`config.mk`:
```
export PLATFORM = ihp-sg13g2
export DESIGN_NAME = dtc
export DESIGN_NICKNAME = d
export VERILOG_FILES = /design/src/rtl/dtc.sv
export SDC_FILE = /design/constraint.sdc
export NUM_CORES = 1
export LEC_CHECK = 0
export ABC_AREA = 1
export BUFFER_PORTS_ARGS = -buffer_cell sg13g2_buf_2
export CAP_MARGIN = 20
export CORE_ASPECT_RATIO = 1.2
export CORE_MARGIN = 20
export CORE_UTILIZATION = 53
export DETAILED_ROUTE_END_ITERATION = 12
export PLACE_DENSITY = 0.77
export SYNTH_ARGS = -nofsm -noshare
export SYNTH_HDL_FRONTEND = slang
export SYNTH_SLANG_ARGS = --single-unit
export TNS_END_PERCENT = 10
```
`constraint.sdc`:
```
create_clock -name clk -period 1.35 [get_ports clk]
set_input_delay 0.27 -clock clk [delete_from_list [all_inputs] [get_ports clk]]
set_output_delay 0.27 -clock clk [all_outputs]
set_load 0.05 [all_outputs]
```
`src/rtl/dtc.sv`:
```
`default_nettype none
// ============================================================================
// Module      : dtc
// Description : Digital-to-time converter. Takes a code over valid/ready,
//               drives an analog-reset hold interval, waits `code` cycles,
//               then emits a one-cycle comparator-style pulse.
// Revision    : 1.0 - initial release
// ============================================================================
module dtc #(
    parameter int WIDTH = 8,
    parameter int HOLD  = 101
) (
    input  logic             clk,
    input  logic             rst,
    input  logic [WIDTH-1:0] code,
    input  logic             valid,
    output logic             ready,
    input  logic             cont,
    output logic             ana_rst,
    output logic             cmp_o,
    output logic             busy,
    output logic [7:0]       n_pulses
);

    localparam logic [1:0]  S_IDLE = 2'd0;
    localparam logic [1:0]  S_HOLD = 2'd1;
    localparam logic [1:0]  S_RUN  = 2'd2;
    localparam logic [1:0]  S_FIRE = 2'd3;

    localparam logic [15:0] c_hold_last = 16'(HOLD - 1);

    logic [1:0]       r_state;
    logic [15:0]      r_hold_cnt;
    logic [WIDTH-1:0] r_run_cnt;
    logic [WIDTH-1:0] r_code;
    logic             r_ana_rst;
    logic             r_cmp;
    logic             r_busy;
    logic [7:0]       r_n_pulses;

    logic [1:0]       w_state_d;
    logic [15:0]      w_hold_cnt_d;
    logic [WIDTH-1:0] w_run_cnt_d;
    logic [WIDTH-1:0] w_code_d;
    logic             w_ana_rst_d;
    logic             w_cmp_d;
    logic             w_busy_d;
    logic [7:0]       w_n_pulses_d;
    logic             w_xfer;

    // ready is the only combinational output; it must drop while rst is high
    assign ready  = ((r_state == S_IDLE) || (r_state == S_FIRE)) && !rst;
    assign w_xfer = valid && ready;

    always_comb begin
        w_state_d    = r_state;
        w_hold_cnt_d = r_hold_cnt;
        w_run_cnt_d  = r_run_cnt;
        w_code_d     = r_code;
        w_ana_rst_d  = r_ana_rst;
        w_cmp_d      = 1'b0;
        w_n_pulses_d = r_n_pulses;

        case (r_state)
            S_IDLE: begin
                w_ana_rst_d = 1'b0;
                if (w_xfer) begin
                    w_code_d     = code;
                    w_state_d    = S_HOLD;
                    w_ana_rst_d  = 1'b1;
                    w_hold_cnt_d = 16'd0;
                end
            end
            S_HOLD: begin
                w_hold_cnt_d = r_hold_cnt + 16'd1;
                if (r_hold_cnt == c_hold_last) begin
                    w_ana_rst_d = 1'b0;
                    w_run_cnt_d = '0;
                    if (r_code == '0) begin
                        w_state_d    = S_FIRE;
                        w_cmp_d      = 1'b1;
                        w_n_pulses_d = r_n_pulses + 8'd1;
                    end else begin
                        w_state_d = S_RUN;
                    end
                end
            end
            S_RUN: begin
                w_run_cnt_d = r_run_cnt + WIDTH'(1);
                // r_code is nonzero here, so code-1 cannot underflow
                if (r_run_cnt == (r_code - WIDTH'(1))) begin
                    w_state_d    = S_FIRE;
                    w_cmp_d      = 1'b1;
                    w_n_pulses_d = r_n_pulses + 8'd1;
                end
            end
            S_FIRE: begin
                if (w_xfer) begin
                    w_code_d     = code;
                    w_state_d    = S_HOLD;
                    w_ana_rst_d  = 1'b1;
                    w_hold_cnt_d = 16'd0;
                end else if (cont) begin
                    w_state_d    = S_HOLD;
                    w_ana_rst_d  = 1'b1;
                    w_hold_cnt_d = 16'd0;
                end else begin
                    w_state_d = S_IDLE;
                end
            end
            default: begin
                w_state_d = S_IDLE;
            end
        endcase

        w_busy_d = (w_state_d != S_IDLE);
    end

    always_ff @(posedge clk) begin
        if (rst) begin
            r_state    <= S_IDLE;
            r_hold_cnt <= 16'd0;
            r_run_cnt  <= '0;
            r_code     <= '0;
            r_ana_rst  <= 1'b0;
            r_cmp      <= 1'b0;
            r_busy     <= 1'b0;
            r_n_pulses <= 8'd0;
        end else begin
            r_state    <= w_state_d;
            r_hold_cnt <= w_hold_cnt_d;
            r_run_cnt  <= w_run_cnt_d;
            r_code     <= w_code_d;
            r_ana_rst  <= w_ana_rst_d;
            r_cmp      <= w_cmp_d;
            r_busy     <= w_busy_d;
            r_n_pulses <= w_n_pulses_d;
        end
    end

    assign ana_rst  = r_ana_rst;
    assign cmp_o    = r_cmp;
    assign busy     = r_busy;
    assign n_pulses = r_n_pulses;

endmodule
`default_nettype wire

```
==> results.toml, run 1 <==
[die]
start_util_pct = 54.9
tap-cell-count = 0
dieWidth_um = 124
ios = 24
std_cell_rows = 26
die_area_um2 = 17600
die_h_um = 141
core_area_um2 = 8260

[layout]
syn_to_final_growth_pct = 22.0
multi_input_area_um2 = 2100
drive_above_1_share_pct = 18.2
antenna_cells = 0
fin_nets = 435
fillers = 438
regArea_um2 = 2210
fin_util_pct = 67.0

[clocking]
cts_buffers = 9
clk_latency_ps = 230
clockBufferDepth = 2
cts_tree = "done"
path_clk_slew_ps = 50
hold_buffers = 0
cts.sinks = 45
clockRootBuffer = "buf_4"
h-tree-depth = 3

[flow_run]
cap_viol_max_count = 0

[synthesis]
syn_avg_cell_area_um2 = 14.4
synth_cells = 316
ys_ff_latch = 45
syn_area_um2 = 4540
synth_cell_types = 28
synth_top_area_cell = "dfrbpq_1"
netlist_top_cells_area = "dfrbpq_1, nand2_1, nor2_1"
yosysWarnings = 1
synth-seq-area-share_pct = 48.6
synth.top_cells.by_count = "dfrbpq_1, nand2_1, nor2_1"
synth_flop_cell = "dfrbpq_1"
synth_top_area_share_pct = 48.6

[sta]
layout_min_cycle_time_ps = 1390
drv_slew = 0
period_share_pct = 103
drv_fanout = 0
setup_tns_ps = -244
skew_ps = 4.60
setup_viol = 9
worst_slack_ps = -38.6
timing.fmax_mhz = 720
rsz0062_at_grt = "true"
worst_pin_slew_ps = 187
slew_headroom_pct = 92.5
finalHoldViolCount = 0

[setup_path]
worst_path_most_repeated_cell = "nand2_1"
critical-path-slowest-cell = "dfrbpq_1"
cp-start-kind = "flip-flop"
crit_buf_inv = 3
critPathMaxStageDelay_ps = 200
crit_chain = "buf_2 -> buf_1 -> nand2_1 -> nand2_1 -> nand3_1 -> nor2_1 -> nand2_1 -> nor2_1 -> nand2_1 -> nor2_2 -> nand2_2 -> nand2_2 -> buf_8 -> nand2_1 -> a21oi_1"
cp_max_fo = 7
path_delay_family = "simple AND/OR/NAND/NOR gates"
critPathKind = "flip-flop to flip-flop"
worstPathRequired_ps = 1450
cp.arrival_ps = 1490
cp-end-kind = "flip-flop"

[pwr]
swShare_pct = 24.3
leakagePower_nw = 190
power_frac_clock_pct = 17.2
p_switching_uw = 778
ir_drop_uv = 5840
power.density_nw_per_um2 = 579
p_comb_share_pct = 21.2
p_int_mw = 2.43
pwr-share-seq_pct = 61.6

[place]
dp.final_hpwl_mm = 6.18
io_buffer_count = 23
gp_congestion = 0.471

[hold_path]
hp-class = "primary input to flip-flop"

[global_route]
antenna_found_initial = 0
grt_pass1_vias = 2246
grt.overflow.total = 0
grt_max_degree = 9
grt_usage_pct = 6.41
grt_first_pass_wirelength_mm = 12.8

[route]
firstDrtPassIters = 4
drtIter0Drc = 128
wl_mm = 7.89
wl_per_cell_um = 18.6
avgViaCountPerCell = 5.29
ant_nets = 0
vias = 2242
drc = 0

[status]
status = "complete, but fails checks"
violations = "negative setup slack"
cells in the final DEF, fill, tap and decap left out, types with 11 or more instances in the layout:
cell	n
a21oi_1	21
buf_1	30
buf_2	27
dfrbpq_1	44
inv_1	41
nand2_1	34
nand2_2	16
nand3_1	18
nor2_1	34
nor2_2	11
nor3_1	20
o21ai_1	18
tiehi	45
flip-flops by register name (all words and copies together) (netlist names):
register and cells:
r_run_cnt 8, r_code 8, r_state 2, n_pulses 8
cmp_o 1, ana_rst 1, busy 1, r_hold_cnt 16
worst reg2reg max path: cells and delay by family (launching register included):
family,cells,stage delay (ps)
AND/OR/NAND/NOR,11,710
flip-flops,1,200
buffers and inverters,3,280
AO/OA/AOI/OAI,1,60
metrics by stage:
step,power [mW],hold WS (ps),setup WS [ps],cells,cell area (µm²)
after floorplan,2.45,251,21.3,360,4860
after global placement,2.61,263,19.4,408,5250
after detailed placement,2.63,268,-37.2,408,5250
after CTS,3.21,177,-29.9,421,5440
after global routing,3.36,171,-130,424,5530
final,3.20,193,-38.6,424,5530
final cells by class:
class                   instances  share of cell area, %
tie cells                      45                   5.90
flip-flops and latches         45                   39.9
clock inverters                 3                  0.295
inverters                      41                   4.13
clock buffers                   9                   2.36
repair buffers                 60                   9.48
multi-input cells             221                   38.0
final timing paths:
check	to	start	slack [ps]	cells past startpoint
worst max register to register	n_pulses[2]	r_code[0]	-40	15
worst max-delay path	n_pulses[2]	r_code[0]	-40	15
worst min register to register	r_run_cnt[7]	r_run_cnt[7]	280	1
worst min-delay path	r_hold_cnt[1]	rst	190	2
layer usage:
metal,routed length [µm],track usage (%),vias up
Metal5,0,0,-
Metal4,398,0,0
Metal3,2780,8.38,50
Metal2,4710,18.7,948
Metal1,-,-,1244
power by group through the flow:
stage | clock network, mW | registers, mW | logic [mW]
floorplan | 0 | 2.02 | 0.428
global placement | 0 | 1.99 | 0.623
detailed placement | 0 | 2.00 | 0.637
CTS | 0.581 | 1.97 | 0.653
global route | 0.624 | 1.98 | 0.758
finish | 0.552 | 1.97 | 0.678
cell families after synthesis:
logic type,after synthesis,share of synthesized area (%)
flip-flops,45,48.6
other,1,0.160
buffers and inverters,49,6.64
AO/OA/AOI/OAI,44,8.96
AND/OR/NAND/NOR,163,31.2
XOR/XNOR,14,4.48
repair_timing:
action / 4_1_cts / 5_1_grt
pin swaps: 3 / 11
setup buffers: 1 / 3
resized for setup: 7 / 20
setup endpoints to repair: 7 / 26
Power figures use the tool's default switching activity.
==> run 2, diff against run 1 <==
--- a/config.mk
+++ b/config.mk
@@ -5,7 +5,7 @@
 export SDC_FILE = /design/constraint.sdc
 export NUM_CORES = 1
 export LEC_CHECK = 0
-export ABC_AREA = 1
+export ABC_AREA = 0
 export BUFFER_PORTS_ARGS = -buffer_cell sg13g2_buf_2
 export CAP_MARGIN = 20
 export CORE_ASPECT_RATIO = 1.2
@@ -13,6 +13,7 @@
 export CORE_UTILIZATION = 53
 export DETAILED_ROUTE_END_ITERATION = 12
 export PLACE_DENSITY = 0.77
+export REMOVE_ABC_BUFFERS = 1
 export SYNTH_ARGS = -nofsm -noshare
 export SYNTH_HDL_FRONTEND = slang
 export SYNTH_SLANG_ARGS = --single-unit
==> results.toml, run 2 <==
[setup_path]
reg2reg_depth = 8
cp_max_fo = 6
cp-start-kind = "flip-flop"
worstPathRequired_ps = 1450
cp-end-kind = "flip-flop"
cp.arrival_ps = 1500
critPathKind = "flip-flop to flip-flop"

[synthesis]
synth_top_area_share_pct = 49.6
yosys.area_share.simple_pct = 26.6
synth_comb_area_leader = "simple AND/OR/NAND/NOR gates"
synth_xor_area_share_pct = 6.53
synth-seq-area-share_pct = 49.6
synth_cells = 264
synth_flop_cell = "dfrbpq_1"
synth_cell_types = 31
synth_compound_area_share_pct = 9.96
yosysWarnings = 1
muxShareOfSynthArea_pct = 4.08
yosysMostFrequentCell = "dfrbpq_1"
netlist_top_cells_area = "dfrbpq_1, nor2_1, a21oi_1"
synth_top_area_cell = "dfrbpq_1"
syn_avg_cell_area_um2 = 16.8
syn_area_um2 = 4440
synth.top_cells.by_count = "dfrbpq_1, nor2_1, a21oi_1"
ys_ff_latch = 45

[die]
start_util_pct = 56.6
ios = 24
core_area_um2 = 7850
std_cell_rows = 25
tap-cell-count = 0
die_h_um = 140
dieWidth_um = 124
die_area_um2 = 17300

[pwr]
ir_drop_uv = 4350
power.density_nw_per_um2 = 482
leakagePower_nw = 177

[clocking]
path_clk_slew_ps = 50
clk_latency_ps = 230
cts_tree = "done"
cts.sinks = 45
h-tree-depth = 3
clockBufferDepth = 2
clockRootBuffer = "buf_4"
cts_buffers = 9
hold_buffers = 0

[sta]
setup_tns_ps = -271
worst_pin_slew_ps = 266
layout_min_cycle_time_ps = 1400
skew_ps = 5.23
finalHoldViolCount = 0
worst_hold_slack_ps = 231
timing.fmax_mhz = 715
period_share_pct = 104
setup_viol = 8
slew_headroom_pct = 89.4
drv_slew = 0
rsz0062_at_grt = "true"
drv_fanout = 0
worst_slack_ps = -48.5

[route]
wl_metal2_mm = 4.53
wl_mm = 7.35
metal3_length_mm = 2.64
ant_nets = 0
avgViaCountPerCell = 5.43
dr_wl_metal4_um = 176
firstDrtPassIters = 4
drtIter0Drc = 104
drc = 0
wl_per_cell_um = 19.8
vias = 2013

[status]
violations = "negative setup slack"
status = "complete, but fails checks"

[hold_path]
hp-class = "primary input to flip-flop"
holdPathStages = 2

[layout]
largest_reg_flops = 16
final_common_cell = "tiehi"
fin_cells = 371
largest-register = "r_hold_cnt"
syn_to_final_growth_pct = 20.7
layout_common_cells = "tiehi, dfrbpq_1, buf_1, nor2_1, buf_2"
fin_util_pct = 68.3
fin_nets = 382
drive_above_1_share_pct = 13.7
antenna_cells = 0

[place]
numPlacedInstances = 357
gp_congestion = 0.495
io_buffer_count = 23
dp.final_hpwl_mm = 5.74

[global_route]
grt_usage_pct = 6.12
antenna_found_initial = 0
grt_max_degree = 9
grt_pass1_vias = 2004
grt.overflow.total = 0
grt_first_pass_wirelength_mm = 11.9

[flow_run]
cap_viol_max_count = 0
## run 2: changes by cell type in the layout (fill, tap and decap cells not counted), sizes merged, moves of 4 or more
cell,change
a22oi,+4
and2,+5
inv,-33
mux2,+10
nand2,-33
nand2b,+4
nand3,-7
nand4,-4
nor2,-14
nor2b,+13
nor3,-18
or3,+7
xor2,+6
## run 2: layer usage
metal / GRT usage (%) / share of wire (%)
Metal2: 17.9 / 62
Metal3: 7.93 / 36
Metal4: 0 / 2.4
Metal5: 0 / 0
## run 2: report_power, final
part	internal, mW	switching [mW]	total [mW]
Combinational	0.0803	0.105	0.185
Sequential	1.83	0.0178	1.85
Clock	0.252	0.295	0.547
## run 2: final timing paths
check,start,end,slack [ps]
max,r_code[0],n_pulses[4],-50
min,code[5],r_code[5],230
max reg2reg,r_code[0],n_pulses[4],-50
min reg2reg,r_run_cnt[7],r_run_cnt[7],320
## run 2: area by class of cell
| type | count | area (µm²) |
|---|---|---|
| Clock buffer | 9 | 131 |
| Multi-Input combinational cell | 201 | 2120 |
| Fill cell | 401 | 2490 |
| Sequential cell | 45 | 2210 |
| Clock inverter | 3 | 16.3 |
| Inverter | 8 | 43.5 |
| Tie cell | 45 | 327 |
| Timing Repair Buffer | 60 | 512 |
## run 2: critical path, stage by stage, from the launching register on
cell	delay, ps
dfrbpq_2	190
or4_1	280
nor4_2	140
xnor2_1	120
nor4_2	140
nor2b_2	80
buf_4	100
or3_1	150
a21oi_1	70
## run 2: what timing repair did
action / CTS / global route
setup endpoints to repair: 7 / 24
resized for setup: 4 / 5
pin swaps: 2 / 8
gates cloned: 0 / 0
setup buffers: 0 / 2
## run 2: per-stage QoR
step / power (mW) / worst slack [ps] / instance area [µm²]
6_report: 2.58 / -48.5 / 5360
4_1_cts: 2.60 / -51.0 / 5330
3_3_place_gp: 2.05 / 7.34 / 5160
2_1_floorplan: 1.99 / -41.4 / 4670
5_1_grt: 2.67 / -109 / 5360
3_5_place_dp: 2.05 / -61.1 / 5160
## run 2: cell families (layout without fill, tap and decap cells)
logic type,Yosys count,after routing
AO/OA/AOI/OAI,46,46
flip-flops,45,45
AND/OR/NAND/NOR,125,125
multiplexers,10,10
other,1,45
buffers and inverters,17,80
XOR/XNOR,20,20
==> run 3, diff against run 2 <==
--- a/config.mk
+++ b/config.mk
@@ -7,10 +7,10 @@
 export LEC_CHECK = 0
 export ABC_AREA = 0
 export BUFFER_PORTS_ARGS = -buffer_cell sg13g2_buf_2
-export CAP_MARGIN = 20
+export CAP_MARGIN = 15
 export CORE_ASPECT_RATIO = 1.2
 export CORE_MARGIN = 20
-export CORE_UTILIZATION = 53
+export CORE_UTILIZATION = 55
 export DETAILED_ROUTE_END_ITERATION = 12
 export PLACE_DENSITY = 0.77
 export REMOVE_ABC_BUFFERS = 1
==> constraint.sdc (replaced) <==
create_clock -name clk -period 1.7 [get_ports clk]
set_input_delay 0.34 -clock clk [delete_from_list [all_inputs] [get_ports clk]]
set_output_delay 0.34 -clock clk [all_outputs]
set_load 0.05 [all_outputs]
==> results.toml, run 3 (synthesized netlist as in run 2, its figures left out) <==
[pwr]
ir_drop_uv = 2390
pwr-share-seq_pct = 72.1
power_mw = 2.04
p_int_mw = 1.71
swShare_pct = 16.0
leakagePower_nw = 179
p_switching_uw = 327
p_comb_share_pct = 6.6
power.density_nw_per_um2 = 398
power_frac_clock_pct = 21.3

[global_route]
grt_pass1_vias = 1957
grt.overflow.total = 0
grt_first_pass_wirelength_mm = 11.5
grt_usage_pct = 6.09
antenna_found_initial = 0
grt_max_degree = 9

[route]
wl_mm = 7.01
avgViaCountPerCell = 5.55
wl_per_cell_um = 20.1
ant_nets = 0
drtIter0Drc = 93
firstDrtPassIters = 4
vias = 1931
drc = 0

[clocking]
clockBufferDepth = 2
cts.sinks = 45
path_clk_slew_ps = 50
cts_setup_buffers = 0
cts_tree = "done"
hold_buffers = 0
clockRootBuffer = "buf_4"
cts_buffers = 9
post_cts_resized = 0
h-tree-depth = 3
clk_latency_ps = 230

[place]
dp.final_hpwl_mm = 5.45
io_buffer_count = 23
gp_congestion = 0.459

[layout]
syn_to_final_growth_pct = 15.4
fin_nets = 359
largest-register = "r_hold_cnt"
drive_above_1_share_pct = 10.9
fillers = 400
antenna_cells = 0
multi_input_area_um2 = 2100
regArea_um2 = 2200
fin_util_pct = 66.5
largest_reg_flops = 16
layout_common_cells = "dfrbpq_1, tiehi, nor2_1, buf_2, a21oi_1"

[hold_path]
hp-class = "primary input to flip-flop"
min-delay-start = "code[0]"

[setup_path]
cp_max_fo = 8
reg2reg_from = "r_code[0]"
cp-start-kind = "flip-flop"
worstPathRequired_ps = 1800
crit_buf_inv = 1
cp-end-kind = "flip-flop"
critPathKind = "flip-flop to flip-flop"
crit_path_start = "r_code[0]"
cp.arrival_ps = 1630
critical-path-slowest-cell = "or4_1"
critPathMaxStageDelay_ps = 280
crit_chain = "or4_1 -> nor4_1 -> nor3_1 -> nor4_2 -> nor2b_2 -> buf_1 -> or3_1 -> a21oi_1"
path_delay_family = "simple AND/OR/NAND/NOR gates"

[sta]
rsz0062_at_grt = "false"
setup_tns_ps = 0
drv_fanout = 0
finalHoldViolCount = 0
timing.fmax_mhz = 656
setup_viol = 0
period_share_pct = 89.7
worst_hold_slack_ps = 296
layout_min_cycle_time_ps = 1520
drv_slew = 0
slew_headroom_pct = 89.7
skew_ps = 5.78
worst_pin_slew_ps = 257

[die]
core_area_um2 = 7710
ios = 24
die_area_um2 = 16900
std_cell_rows = 25
tap-cell-count = 0
die_h_um = 138
start_util_pct = 57.6
dieWidth_um = 122

[status]
status = "finished clean"

[flow_run]
cap_viol_max_count = 0
## run 3: cell types whose count changed in the layout (fill, tap and decap cells not counted), moves of 2 or more
cell,previous run,this run
buf_4,11,9
dfrbpq_1,42,45
a21oi_2,2,0
dfrbpq_2,3,0
a21oi_1,20,22
buf_1,32,14
buf_2,25,23
## run 3: final timing paths
kind,slack [ps],to,depth (start not counted)
min,300,r_code[0],2
max,180,n_pulses[7],8
max reg2reg,180,n_pulses[7],8
min reg2reg,320,r_run_cnt[7],2
## run 3: stage by stage
step,cell area [µm²],cells,worst slack [ps]
5_1_grt,5130,348,51.2
2_1_floorplan,4670,299,309
6_report,5130,348,175
3_5_place_dp,4980,336,203
3_3_place_gp,4980,336,237
4_1_cts,5130,348,179
## run 3: power by group through the flow
stage / Clock (mW) / Combinational (mW) / Sequential (mW)
after floorplan: 0 / 0.0888 / 1.49
after global placement: 0 / 0.130 / 1.49
after detailed placement: 0 / 0.133 / 1.49
after CTS: 0.449 / 0.134 / 1.47
after global routing: 0.487 / 0.150 / 1.47
final: 0.433 / 0.135 / 1.47
## run 3: routing by layer
layer	global-route usage (%)	up-vias	wire, µm
Metal5	0	-	0
Metal3	8.71	32	2680
Metal2	16.4	826	4180
Metal1	-	1073	-
Metal4	0	0	147
## run 3: area by class of cell
cell class | count | share of cell area, %
clock buffers | 9 | 2.55
tie cells | 45 | 6.37
clock inverters | 3 | 0.318
inverters | 8 | 0.849
repair buffers | 37 | 6.05
flip-flops and latches | 45 | 43.0
multi-input cells | 201 | 40.9
